### config.mk
export PLATFORM = ihp-sg13g2
export DESIGN_NAME = instr_fetch_reg
export DESIGN_NICKNAME = d
export VERILOG_FILES = /design/src/rtl/instr_fetch_reg.sv
export SDC_FILE = /design/constraint.sdc
export NUM_CORES = 1
export LEC_CHECK = 0
export BUFFER_PORTS_ARGS = -buffer_cell sg13g2_buf_2
export CAP_MARGIN = 20
export CORE_UTILIZATION = 45
export CTS_CLUSTER_DIAMETER = 80
export DETAILED_ROUTE_END_ITERATION = 8
export PLACE_DENSITY = 0.87
export SKIP_LAST_GASP = 1
export SYNTH_ARGS = -nofsm -noshare
export SYNTH_HDL_FRONTEND = slang
export SYNTH_SLANG_ARGS = --single-unit
### constraint.sdc
create_clock -name i_clk -period 3.2 [get_ports i_clk]
set_input_delay 0.48 -clock i_clk [delete_from_list [all_inputs] [get_ports i_clk]]
set_output_delay 0.48 -clock i_clk [all_outputs]
set_load 0.01 [all_outputs]
### src/rtl/instr_fetch_reg.sv
// Fetch stage and instruction register of the multi-cycle processor.
// Holds the PC and runs a req/ack read to instruction memory with a bounded wait.
// The returned word is latched into the IR, which is sliced into the fields that
// feed the immediate extender and the register file.

module instr_fetch_reg #(
    parameter logic [31:0] RESET_PC = 32'h0000_0000,
    parameter int unsigned TIMEOUT  = 16,
    parameter logic [5:0]  ZEXT_OP0 = 6'h0C,
    parameter logic [5:0]  ZEXT_OP1 = 6'h0D
) (
    input  logic        i_clk,
    input  logic        i_rst,
    input  logic        i_fetch_start,
    input  logic        i_pc_load,
    input  logic [31:0] i_pc_in,
    output logic        o_imem_req,
    output logic [31:0] o_imem_addr,
    input  logic        i_imem_ack,
    input  logic [31:0] i_imem_rdata,
    output logic [31:0] o_pc,
    output logic        o_busy,
    output logic [31:0] o_ir,
    output logic        o_ir_valid,
    output logic        o_fetch_err,
    output logic [5:0]  o_opcode,
    output logic [3:0]  o_rd,
    output logic [3:0]  o_rs1,
    output logic [3:0]  o_rs2,
    output logic [13:0] o_imm14,
    output logic        o_ext_ctrl
);

    // Counter holds 0..TIMEOUT-1; the last value marks the final REQ cycle allowed.
    localparam int unsigned    CntW    = $clog2(TIMEOUT + 1);
    localparam logic [CntW-1:0] CntLast = CntW'(TIMEOUT - 1);
    localparam logic [CntW-1:0] CntOne  = CntW'(1);

    typedef enum logic {
        StIdle,
        StReq
    } state_e;

    state_e          r_state;
    state_e          w_state_d;
    logic [31:0]     r_pc;
    logic [31:0]     w_pc_d;
    logic [31:0]     r_ir;
    logic [31:0]     w_ir_d;
    logic            r_ir_valid;
    logic            w_ir_valid_d;
    logic            r_req;
    logic            w_req_d;
    logic            r_fetch_err;
    logic            w_fetch_err_d;
    logic [CntW-1:0] r_cnt;
    logic [CntW-1:0] w_cnt_d;

    // PC loads are word aligned, so the two low address bits are dropped.
    logic unused_pc_lsb;
    assign unused_pc_lsb = ^i_pc_in[1:0];

    // FSM state register.
    always_ff @(posedge i_clk or posedge i_rst) begin
        if (i_rst) begin
            r_state <= StIdle;
        end else begin
            r_state <= w_state_d;
        end
    end

    // Next-state and datapath updates for the fetch handshake.
    always_comb begin
        w_state_d     = r_state;
        w_pc_d        = r_pc;
        w_ir_d        = r_ir;
        w_ir_valid_d  = r_ir_valid;
        w_req_d       = r_req;
        w_fetch_err_d = 1'b0;
        w_cnt_d       = r_cnt;

        unique case (r_state)
            StIdle: begin
                // A simultaneous load and start fetch from the freshly loaded PC,
                // since the request address is the PC register itself.
                if (i_pc_load) begin
                    w_pc_d = {i_pc_in[31:2], 2'b00};
                end
                if (i_fetch_start) begin
                    w_state_d    = StReq;
                    w_req_d      = 1'b1;
                    w_ir_valid_d = 1'b0;
                    w_cnt_d      = '0;
                end
            end
            StReq: begin
                // Ack is checked first so it wins over a timeout in the same cycle.
                if (i_imem_ack) begin
                    w_ir_d       = i_imem_rdata;
                    w_ir_valid_d = 1'b1;
                    w_pc_d       = r_pc + 32'd4;
                    w_req_d      = 1'b0;
                    w_state_d    = StIdle;
                end else if (r_cnt == CntLast) begin
                    w_fetch_err_d = 1'b1;
                    w_req_d       = 1'b0;
                    w_state_d     = StIdle;
                end else begin
                    w_cnt_d = r_cnt + CntOne;
                end
            end
            default: begin
                w_state_d = StIdle;
                w_req_d   = 1'b0;
            end
        endcase
    end

    // Datapath registers: PC, IR, handshake and status flags.
    always_ff @(posedge i_clk or posedge i_rst) begin
        if (i_rst) begin
            r_pc        <= RESET_PC;
            r_ir        <= 32'h0;
            r_ir_valid  <= 1'b0;
            r_req       <= 1'b0;
            r_fetch_err <= 1'b0;
            r_cnt       <= '0;
        end else begin
            r_pc        <= w_pc_d;
            r_ir        <= w_ir_d;
            r_ir_valid  <= w_ir_valid_d;
            r_req       <= w_req_d;
            r_fetch_err <= w_fetch_err_d;
            r_cnt       <= w_cnt_d;
        end
    end

    assign o_imem_req  = r_req;
    assign o_imem_addr = r_pc;
    assign o_pc        = r_pc;
    assign o_busy      = (r_state == StReq);
    assign o_ir        = r_ir;
    assign o_ir_valid  = r_ir_valid;
    assign o_fetch_err = r_fetch_err;

    // Instruction field decode straight off the IR.
    assign o_opcode = r_ir[31:26];
    assign o_rd     = r_ir[25:22];
    assign o_rs1    = r_ir[21:18];
    assign o_rs2    = r_ir[17:14];
    assign o_imm14  = r_ir[13:0];

    // Logical-immediate opcodes take a zero-extended immediate; all others sign-extend.
    assign o_ext_ctrl = !((o_opcode == ZEXT_OP0) || (o_opcode == ZEXT_OP1));

endmodule

### Word-level counts from Yosys, hierarchy flattened

Cells that the tools add are included.

* add/subtract/negate cells: 2
* equal/unequal tests: 9
* multiplexer cells: 21
* bitwise operators: 1
* reduce and logical (&&, ||, !) cells: 7

Operators with widths (number)
* 2-to-1 mux 32 bit: 2
* one-hot mux 32 bit (2 select lines): 1
* adder 32 x 3 -> 32 bit, second input constant: 1
* 2-to-1 mux 5 bit: 3
* == test 6 x 4 -> 1 bit, second input constant: 2
* 2-to-1 mux 1 bit: 11
* inequality test 2 bit, second input constant: 5
* one-hot mux 5 bit (2 select lines): 1
* AND reduction 2 bit: 4
* one-hot mux 1 bit (2 select lines): 3
* adder 5 x 1 -> 5 bit, second input constant: 1
* == test 5 x 4 -> 1 bit, second input constant: 1
* inequality test 3 x 2 -> 1 bit, second input constant: 1
* AND reduction 3 bit: 1
* zero test 1 bit: 1
* logical OR 1 bit: 1
* inverter 1 bit: 1

* register bits after elaboration: 73
* input port bits: 69
* output and inout bits: 133
* logic and storage cells: 47

### Depth between registers and ports, before layout

Gate-level depths: netlist of run 1.

* word-level depth: 4
* mapped depth: 7
* depth with buffers taken out: 5

### Least setup slack after synthesis of run 1

No wires, ideal clock.

* path kind: input port to flip-flop
* from: input port i_imem_ack
* to: register r_pc[10], in the netlist o_imem_addr[10]
* library setup time: 0.119 ns
* data arrival time: 1.238 ns
* required time: 3.081 ns
* path slack: 1.843 ns
* stages: 6
* buffers on the path: 1
* cells stage by stage: buf_4 nand3_1 nor3_1 nand2_1 o21ai_1 nand2b_1

* longest elaborated chain between the ends: 2

RTL lines
* start, declared: RTL line 19 `input logic i_imem_ack,`
* inequality test 2 bit (no line)
* AND reduction 2 bit (no line)
* end signal, assigned: RTL line 129 `r_pc <= w_pc_d;`
* end, declared: RTL line 46 `logic [31:0] r_pc;`

Every way passes these cells.
A chain may end at the register's enable or synchronous reset.

### Worst setup path in the final report of run 1

* from: register r_pc[9], in the netlist o_imem_addr[9]
* to: register r_pc[27], in the netlist o_imem_addr[27]

* longest elaborated chain between the ends: 3

RTL lines
* adder 32 x 3 -> 32 bit: RTL line 101 `w_pc_d = r_pc + 32'd4;`
* 2-to-1 mux 32 bit: RTL line 98 `if (i_imem_ack) begin`
* one-hot mux 32 bit (2 select lines): RTL line 82 `unique case (r_state)`

Every way passes these cells. The select of a mux whose other input is x is not followed.

==> flow_summary.yaml, run 1 <==
outcome:
  status: "complete, but fails checks"
  violations: "fanout limit"
placement:
  numPortBuffers: 195
  hpwl_um: 13600
  dp_cells: 539
  gp_congestion: 0.570
worst_setup_path:
  startpoint_type: "flop"
  required_ns: 3.38
  arrival_ns: 1.78
  endpoint_kind: "flop"
  worstPathMaxFanout: 8
  crit_type: "flop to flop"
global_routing:
  use_metal2_pct: 21.6
  metal3_usage_pct: 14.6
  grt-ovfl-total: 0
  grt_max_degree: 17
  busiest_layer: "Metal2"
  antenna_found_initial: 0
  grt_pass1_wl_um: 24600
  grt_pass1_vias: 3418
  grt_usage_pct: 8.91
  metal4_usage_pct: 0.167
clock_tree:
  cts.sinks: 71
  cts_root_buf: "buf_4"
  cts_hold_repair.buffers: 0
  post_cts_resized: 0
  htreeDepth: 4
  insertion_delay_ns: 0.33
  cts_tree: "done"
  cts_setup_buffers: 0
  clockBufferDepth: 2
  clk_pin_slew_worst_paths_ns: 0.03
  cts_made_buffers: 17
logic_synthesis:
  synth_ff_type: "dfrbpq_1"
  syn_area_mm2: 0.00665
  ys_top_cells_by_count: "buf_1 (76), dfrbpq_1 (71), mux2_1 (36), nor2_1 (33), inv_1 (22)"
  yosysUniqueCellTypes: 30
  synth.top_cell.area_share_pct: 52.3
  postSynthAreaPerCell_um2: 16.8
  yosysWarnings: 1
  ys_seq_area_share_pct: 52.3
  synth_seq_cells: 71
  ys_top_cells_by_area: "dfrbpq_1 (52%), mux2_1 (9.8%), buf_1 (8.3%)"
  yosysMostFrequentCell: "buf_1"
  synth_top_area_cell: "dfrbpq_1"
  synthCells: 395
timing:
  drv_fanout: 1
  final.setup.tns_ns: 0
  hold_violations: 0
  worst_pin_slew_ns: 0.405
  period_share_pct: 50.0
  relSlewSlack_pct: 83.9
  clock_skew_ns: 0.00345
  min_period_ns: 1.60
  setup_viol: 0
  fmax_mhz: 625
  drv_slew: 0
  rsz0062_at_grt: "false"
final_layout:
  syn2layout_area_growth_pct: 27.0
  layout.nets: 627
  drive_gt1_share_pct: 38.1
  antennaDiodeCount: 0
  stdcell_count: 565
pwr:
  max-vdd-ir-drop_uv: 3960
  power-per-cell-area_mw_per_mm2: 342
  leakage_nw: 422
route:
  initialDrtViolationCount: 203
  wl_um: 17000
  vias: 3326
  wl_per_cell_um: 30.1
  antenna_left: 0
  viasPerCell: 5.89
  drtPass1Iterations: 4
  route.detailed.drc: 0
die:
  core-area_mm2: 0.0142
  nWellTaps: 0
  initial_utilization_pct: 46.9
  die-area_mm2: 0.0245
  die_y_um: 157
  rows: 31
  die_w_um: 157
  ios: 202
min_path:
  hp-class: "input port to flop"
flow_run:
  maxCapViolations: 0
## power breakdown
part	internal, mW	switching, mW
Clock	0.385	0.250
Sequential	1.45	0.152
Combinational	0.332	0.324
## per-stage QoR
stage / area (um^2) / worst slack [ns] / hold slack, ns / util [%] / power (mW)
finish: 8450 / 1.60 / 0.311 / 59.6 / 2.89
global route: 8450 / 1.49 / 0.293 / 59.6 / 3.01
CTS: 8450 / 1.64 / 0.299 / 59.6 / 2.90
detailed placement: 8010 / 1.45 / 0.305 / 56.5 / 2.26
global placement: 8010 / 1.50 / 0.286 / 56.5 / 2.24
floorplan: 6670 / 1.27 / 0.271 / - / 1.93
## logic make-up after synthesis
family,after synthesis,share of synthesized area (%)
compound gates,50,7.88
xor+xnor,4,0.873
buf+inv,103,11.3
flops,71,52.3
mux,36,9.82
other cells,1,0.109
simple gates,130,17.7
## state kept, by name, indices dropped and copies added (netlist names)
name         flops
o_fetch_err      1
o_ir_valid       1
o_busy           1
o_ir            32
o_imem_addr     30
r_cnt            5
o_imem_req       1
## worst paths after layout
path                       slack (ns)               to      startpoint  cells after the start
max in group asynchronous        1.98         o_ir[24]           i_rst                      5
setup / recovery                 1.60  o_imem_addr[27]  o_imem_addr[9]                      6
min in group asynchronous        0.41         o_ir[15]           i_rst                      2
setup reg to reg                 1.60  o_imem_addr[27]  o_imem_addr[9]                      6
hold reg to reg                  0.32         r_cnt[4]        r_cnt[4]                      2
hold / removal                   0.31  o_imem_addr[15]     i_pc_in[15]                      3
## routing by layer
layer	up-vias	wire, um	part of all wire (%)
Metal1	1693	-	-
Metal2	1553	8630	51
Metal3	78	8030	47
Metal4	2	325	1.9
Metal5	-	3	0.018
## cell type report
class | instances | area (um^2)
multi-input cells | 220 | 2410
clock buffers | 17 | 392
repair buffers | 222 | 1970
inverters | 22 | 120
tie cells | 4 | 29.0
fillers | 713 | 5730
clock inverters | 9 | 49.0
flip-flops and latches | 71 | 3480
## cell usage in the layout (no fill, tap or decap), types with 2 or more instances in the layout
master	netlist	final
a21oi_1	12	12
a221oi_1	10	10
a22oi_1	7	7
and2_1	5	5
and3_1	4	4
and4_1	5	5
buf_1	76	27
buf_2	0	195
buf_8	1	16
dfrbpq_1	71	71
inv_1	22	31
mux2_1	36	36
nand2_1	20	20
nand2b_1	4	4
nand3_1	17	17
nand4_1	9	9
nor2_1	33	33
nor2b_1	5	5
nor3_1	18	18
nor4_1	4	4
o21ai_1	20	20
or2_1	2	2
tielo	1	4
xnor2_1	2	2
xor2_1	2	2
## critical path, stage by stage (launching register included)
cell and delay (ns):
dfrbpq_1 0.25, nand4_1 0.21, or3_2 0.25, buf_1 0.17, nor4_2 0.30, nand2_1 0.11
a221oi_1 0.16
No activity file was read; power rests on OpenSTA's default activity.
==> run 2: changes to the inputs <==
Clock period 3.2 ns to 1.59 ns, I/O delays scaled along.
==> run 2 against run 1 <==
The flow still finishes with violations (fanout limit). Routed wire length is 0.52% higher. Highest routed layer is now Metal4. Clock skew hardly changed. Clock-buffer cell count stayed put. Critical path type unchanged.
==> flow_summary.yaml, run 2 (synthesized netlist as in run 1, its figures left out) <==
worst_setup_path:
  required_ns: 1.78
  cpMostUsedCell: "nand4_1"
  cp_top_family: "simple AND/OR/NAND/NOR gates"
  startpoint_type: "flop"
  crit_type: "flop to flop"
  arrival_ns: 1.62
  slowest_stage: "or3_2"
  worstPathMaxFanout: 8
  reg2reg_from: "o_imem_addr[9]"
  slowest_delay_ns: 0.29
  crit_buf_inv: 0
  timing.critical_path.from: "o_imem_addr[9]"
  endpoint_kind: "flop"
  cp_cell_sequence: "nand4_1 > or3_2 > nor3_2 > nand4_1 > a221oi_1"
placement:
  hpwl_um: 13900
  dp_cells: 544
  gp_congestion: 0.591
  numPortBuffers: 195
  pre_cts_ws_ns: 0.188
  placed_area_mm2: 0.00805
clock_tree:
  cts_setup_buffers: 0
  cts.sinks: 71
  clockBufferDepth: 2
  insertion_delay_ns: 0.33
  cts_root_buf: "buf_4"
  post_cts_resized: 0
  clk_pin_slew_worst_paths_ns: 0.03
  cts_hold_repair.buffers: 0
  cts_tree: "done"
  cts_made_buffers: 17
  htreeDepth: 4
flow_run:
  maxCapViolations: 0
route:
  viasPerCell: 5.89
  drtPass1Iterations: 4
  initialDrtViolationCount: 218
  wl_per_cell_um: 30.0
  wl_um: 17100
  antenna_left: 0
  route.detailed.drc: 0
  vias: 3356
global_routing:
  antenna_found_initial: 0
  grt_max_degree: 17
  grt_usage_pct: 9.07
  grt_pass1_wl_um: 24700
  grt_pass1_vias: 3381
  grt-ovfl-total: 0
timing:
  rsz0062_at_grt: "false"
  hold_violations: 0
  fmax_mhz: 697
  fin_ws_ns: 0.155
  worst_pin_slew_ns: 0.333
  period_share_pct: 90.2
  drv_slew: 0
  min_period_ns: 1.43
  setup_viol: 0
  drv_fanout: 1
  clock_skew_ns: 0.00341
  final.setup.tns_ns: 0
  relSlewSlack_pct: 86.7
final_layout:
  drive_gt1_share_pct: 38.8
  final_cell_mix: "buf_2 (200), dfrbpq_1 (71), mux2_1 (36), nor2_1 (33), inv_1 (30)"
  syn2layout_area_growth_pct: 27.7
  fin_area_mm2: 0.00849
  antennaDiodeCount: 0
  stdcell_count: 570
  final_common_cell: "buf_2"
  largest_register_ffs: 32
  layout.nets: 632
min_path:
  hp-class: "input port to flop"
  hold_start: "i_pc_in[15]"
outcome:
  violations: "fanout limit"
  status: "complete, but fails checks"
pwr:
  leakage_nw: 415
  power-per-cell-area_mw_per_mm2: 685
  max-vdd-ir-drop_uv: 9830
die:
  core-area_mm2: 0.0142
  initial_utilization_pct: 46.9
  die_w_um: 157
  rows: 31
  nWellTaps: 0
  ios: 202
  die_y_um: 157
  die-area_mm2: 0.0245
-- run 2: cell count changes in the layout (fill, tap and decap cells not counted) --
| cell | delta |
|---|---|
| buf_2 | +5 |
| inv_1 | -1 |
| inv_2 | +1 |
-- run 2: worst min-delay path: cells and delay by family --
kind                   cells  cell delay (ns)
AO/OA/AOI/OAI              1             0.05
buffers and inverters      2             0.09
-- run 2: worst paths after layout --
check                                       end  slack, ns  cells past startpoint
worst min register to register       o_ir_valid       0.31                      2
worst min-delay path            o_imem_addr[15]       0.07                      3
worst max-delay path            o_imem_addr[25]       0.16                      5
min in group asynchronous              o_ir[24]       0.15                      2
max in group asynchronous              o_ir[16]       0.95                      4
worst max register to register  o_imem_addr[25]       0.16                      5
-- run 2: area by class of cell --
type / instances / area [um^2]
inverters: 22 / 122
clock inverters: 9 / 49.0
repair buffers: 227 / 2010
multi-input cells: 220 / 2410
flip-flops and latches: 71 / 3480
fillers: 732 / 5680
tie cells: 4 / 29.0
clock buffers: 17 / 392
-- run 2: per-stage QoR --
stage / utilization (%) / hold slack, ns / power [mW]
after floorplan: - / 0.271 / 3.88
after global placement: 56.8 / 0.283 / 4.52
after detailed placement: 56.8 / 0.299 / 4.57
after CTS: 59.9 / 0.0588 / 5.85
after global routing: 59.9 / 0.0576 / 6.07
final: 59.9 / 0.0729 / 5.82
-- run 2: routing by layer --
metal / wire, um / global-route usage, %
Metal4: 510 / 0
Metal3: 8340 / 14.7
Metal5: 0 / 0
Metal2: 8220 / 22.3
-- run 2: report_power, final --
part / total [mW] / internal [mW] / switching [mW]
Sequential: 3.19 / 2.91 / 0.283
Combinational: 1.36 / 0.676 / 0.686
Clock: 1.26 / 0.774 / 0.489
==> run 3: changes to the inputs <==
Settings changed: BUFFER_PORTS_ARGS -buffer_cell sg13g2_buf_2 to -buffer_cell sg13g2_buf_4.
Clock period 1.59 ns to 1.55 ns, I/O delays scaled along.
==> run 3 against run 2 <==
The flow still finishes with violations (fanout limit). First-iteration DRC count is 8.3% higher. Clock skew is 0.0038 ns higher. Power is 9.9% higher. Sequential power is 4% higher. Core utilization is 7.9 points higher. Routed wire length is 4.2% higher. Critical path type unchanged.
==> flow_summary.yaml, run 3 (synthesized netlist as in run 1, its figures left out) <==
die:
  die-area_mm2: 0.0245
  initial_utilization_pct: 46.9
  ios: 202
  nWellTaps: 0
  core-area_mm2: 0.0142
  die_y_um: 157
  die_w_um: 157
  rows: 31
route:
  vias: 3348
  viasPerCell: 5.82
  initialDrtViolationCount: 236
  route.detailed.drc: 0
  drtPass1Iterations: 4
  wl_per_cell_um: 31.0
  wl_um: 17800
  antenna_left: 0
timing:
  fmax_mhz: 706
  worst_pin_slew_ns: 0.373
  drv_slew: 0
  setup_viol: 0
  relSlewSlack_pct: 85.1
  hold_violations: 0
  rsz0062_at_grt: "false"
  final.setup.tns_ns: 0
  min_period_ns: 1.42
  hold_ws_ns: 0.0637
  period_share_pct: 91.4
  clock_skew_ns: 0.00721
  drv_fanout: 1
global_routing:
  grt_usage_pct: 9.85
  antenna_found_initial: 0
  grt_pass1_wl_um: 26400
  grt_pass1_vias: 3481
  grt_max_degree: 17
  grt-ovfl-total: 0
pwr:
  max-vdd-ir-drop_uv: 13100
  comb_power_share_pct: 27.5
  pwr-share-seq_pct: 52.1
  switchingPower_mw: 1.55
  power-per-cell-area_mw_per_mm2: 665
  leakage_nw: 387
  p_int_mw: 4.84
  p_sw_share_pct: 24.3
  power_frac_clock_pct: 20.4
final_layout:
  syn2layout_area_growth_pct: 44.5
  drive_gt1_share_pct: 38.8
  antennaDiodeCount: 0
  final_cell_mix: "buf_4 (196), dfrbpq_1 (71), mux2_1 (36), nor2_1 (33)"
  stdcell_count: 575
  layout.nets: 637
  largest_register_ffs: 32
  final_common_cell: "buf_4"
worst_setup_path:
  endpoint_kind: "flop"
  worstPathMaxFanout: 7
  cp_top_family: "simple AND/OR/NAND/NOR gates"
  slowest_stage: "or3_2"
  cp_cell_sequence: "nand4_1 > or3_2 > nor4_2 > nand2_1 > a221oi_1"
  arrival_ns: 1.61
  crit_buf_inv: 0
  slowest_delay_ns: 0.29
  crit_type: "flop to flop"
  startpoint_type: "flop"
  required_ns: 1.74
outcome:
  status: "complete, but fails checks"
  violations: "fanout limit"
clock_tree:
  htreeDepth: 4
  cts_root_buf: "buf_4"
  cts_tree: "done"
  cts.sinks: 71
  cts_hold_repair.buffers: 0
  post_cts_resized: 0
  cts_setup_buffers: 0
  clk_pin_slew_worst_paths_ns: 0.03
  cts_made_buffers: 17
  insertion_delay_ns: 0.33
  clockBufferDepth: 2
placement:
  numPortBuffers: 195
  dp_cells: 547
  hpwl_um: 14600
  gp_congestion: 0.575
flow_run:
  maxCapViolations: 0
min_path:
  hp-class: "input port to flop"
## run 3: tightest hold or removal path: cells and delay by family
kind / cells / cell delay, ns
buffers and inverters: 2 / 0.09
AOI/OAI and AO/OA: 1 / 0.05
## run 3: power groups by stage
stage	Combinational, mW	Sequential, mW	Clock [mW]
floorplan	0.677	3.30	0
global placement	1.73	3.31	0
detailed placement	1.76	3.34	0
CTS	1.78	3.33	1.32
global route	1.88	3.39	1.42
finish	1.76	3.33	1.31
## run 3: metrics by stage
| stage | power (mW) | setup slack (ns) | area [um^2] | utilization, % |
|---|---|---|---|---|
| final | 6.39 | 0.133 | 9610 | 67.8 |
| after global routing | 6.69 | 0.000664 | 9610 | 67.8 |
| after CTS | 6.43 | 0.0884 | 9590 | 67.7 |
| after detailed placement | 5.10 | 0.100 | 9150 | 64.6 |
| after global placement | 5.04 | 0.203 | 9150 | 64.6 |
| after floorplan | 3.98 | 0.256 | 6680 | - |
## run 3: area by class of cell
class                   count  area (um^2)
repair buffers            232         3130
flip-flops and latches     71         3480
clock buffers              17          392
fillers                   601         4570
clock inverters             9         49.0
tie cells                   4         29.0
multi-input cells         220         2410
inverters                  22          122
## run 3: worst paths after layout
check / depth (start not counted) / slack [ns] / end / start
min in group asynchronous: 2 / 0.17 / o_ir[1] / i_rst
hold / removal: 3 / 0.06 / o_imem_addr[28] / i_pc_in[28]
setup / recovery: 5 / 0.13 / o_imem_addr[27] / o_imem_addr[9]
hold reg to reg: 2 / 0.30 / r_cnt[4] / r_cnt[4]
max in group asynchronous: 4 / 0.90 / o_imem_addr[24] / i_rst
setup reg to reg: 5 / 0.13 / o_imem_addr[27] / o_imem_addr[9]
## run 3: routing by layer
| metal | routed length [um] | track usage, % |
|---|---|---|
| Metal5 | 12 | 0 |
| Metal4 | 683 | 0.130 |
| Metal3 | 8700 | 16.5 |
| Metal2 | 8400 | 23.5 |
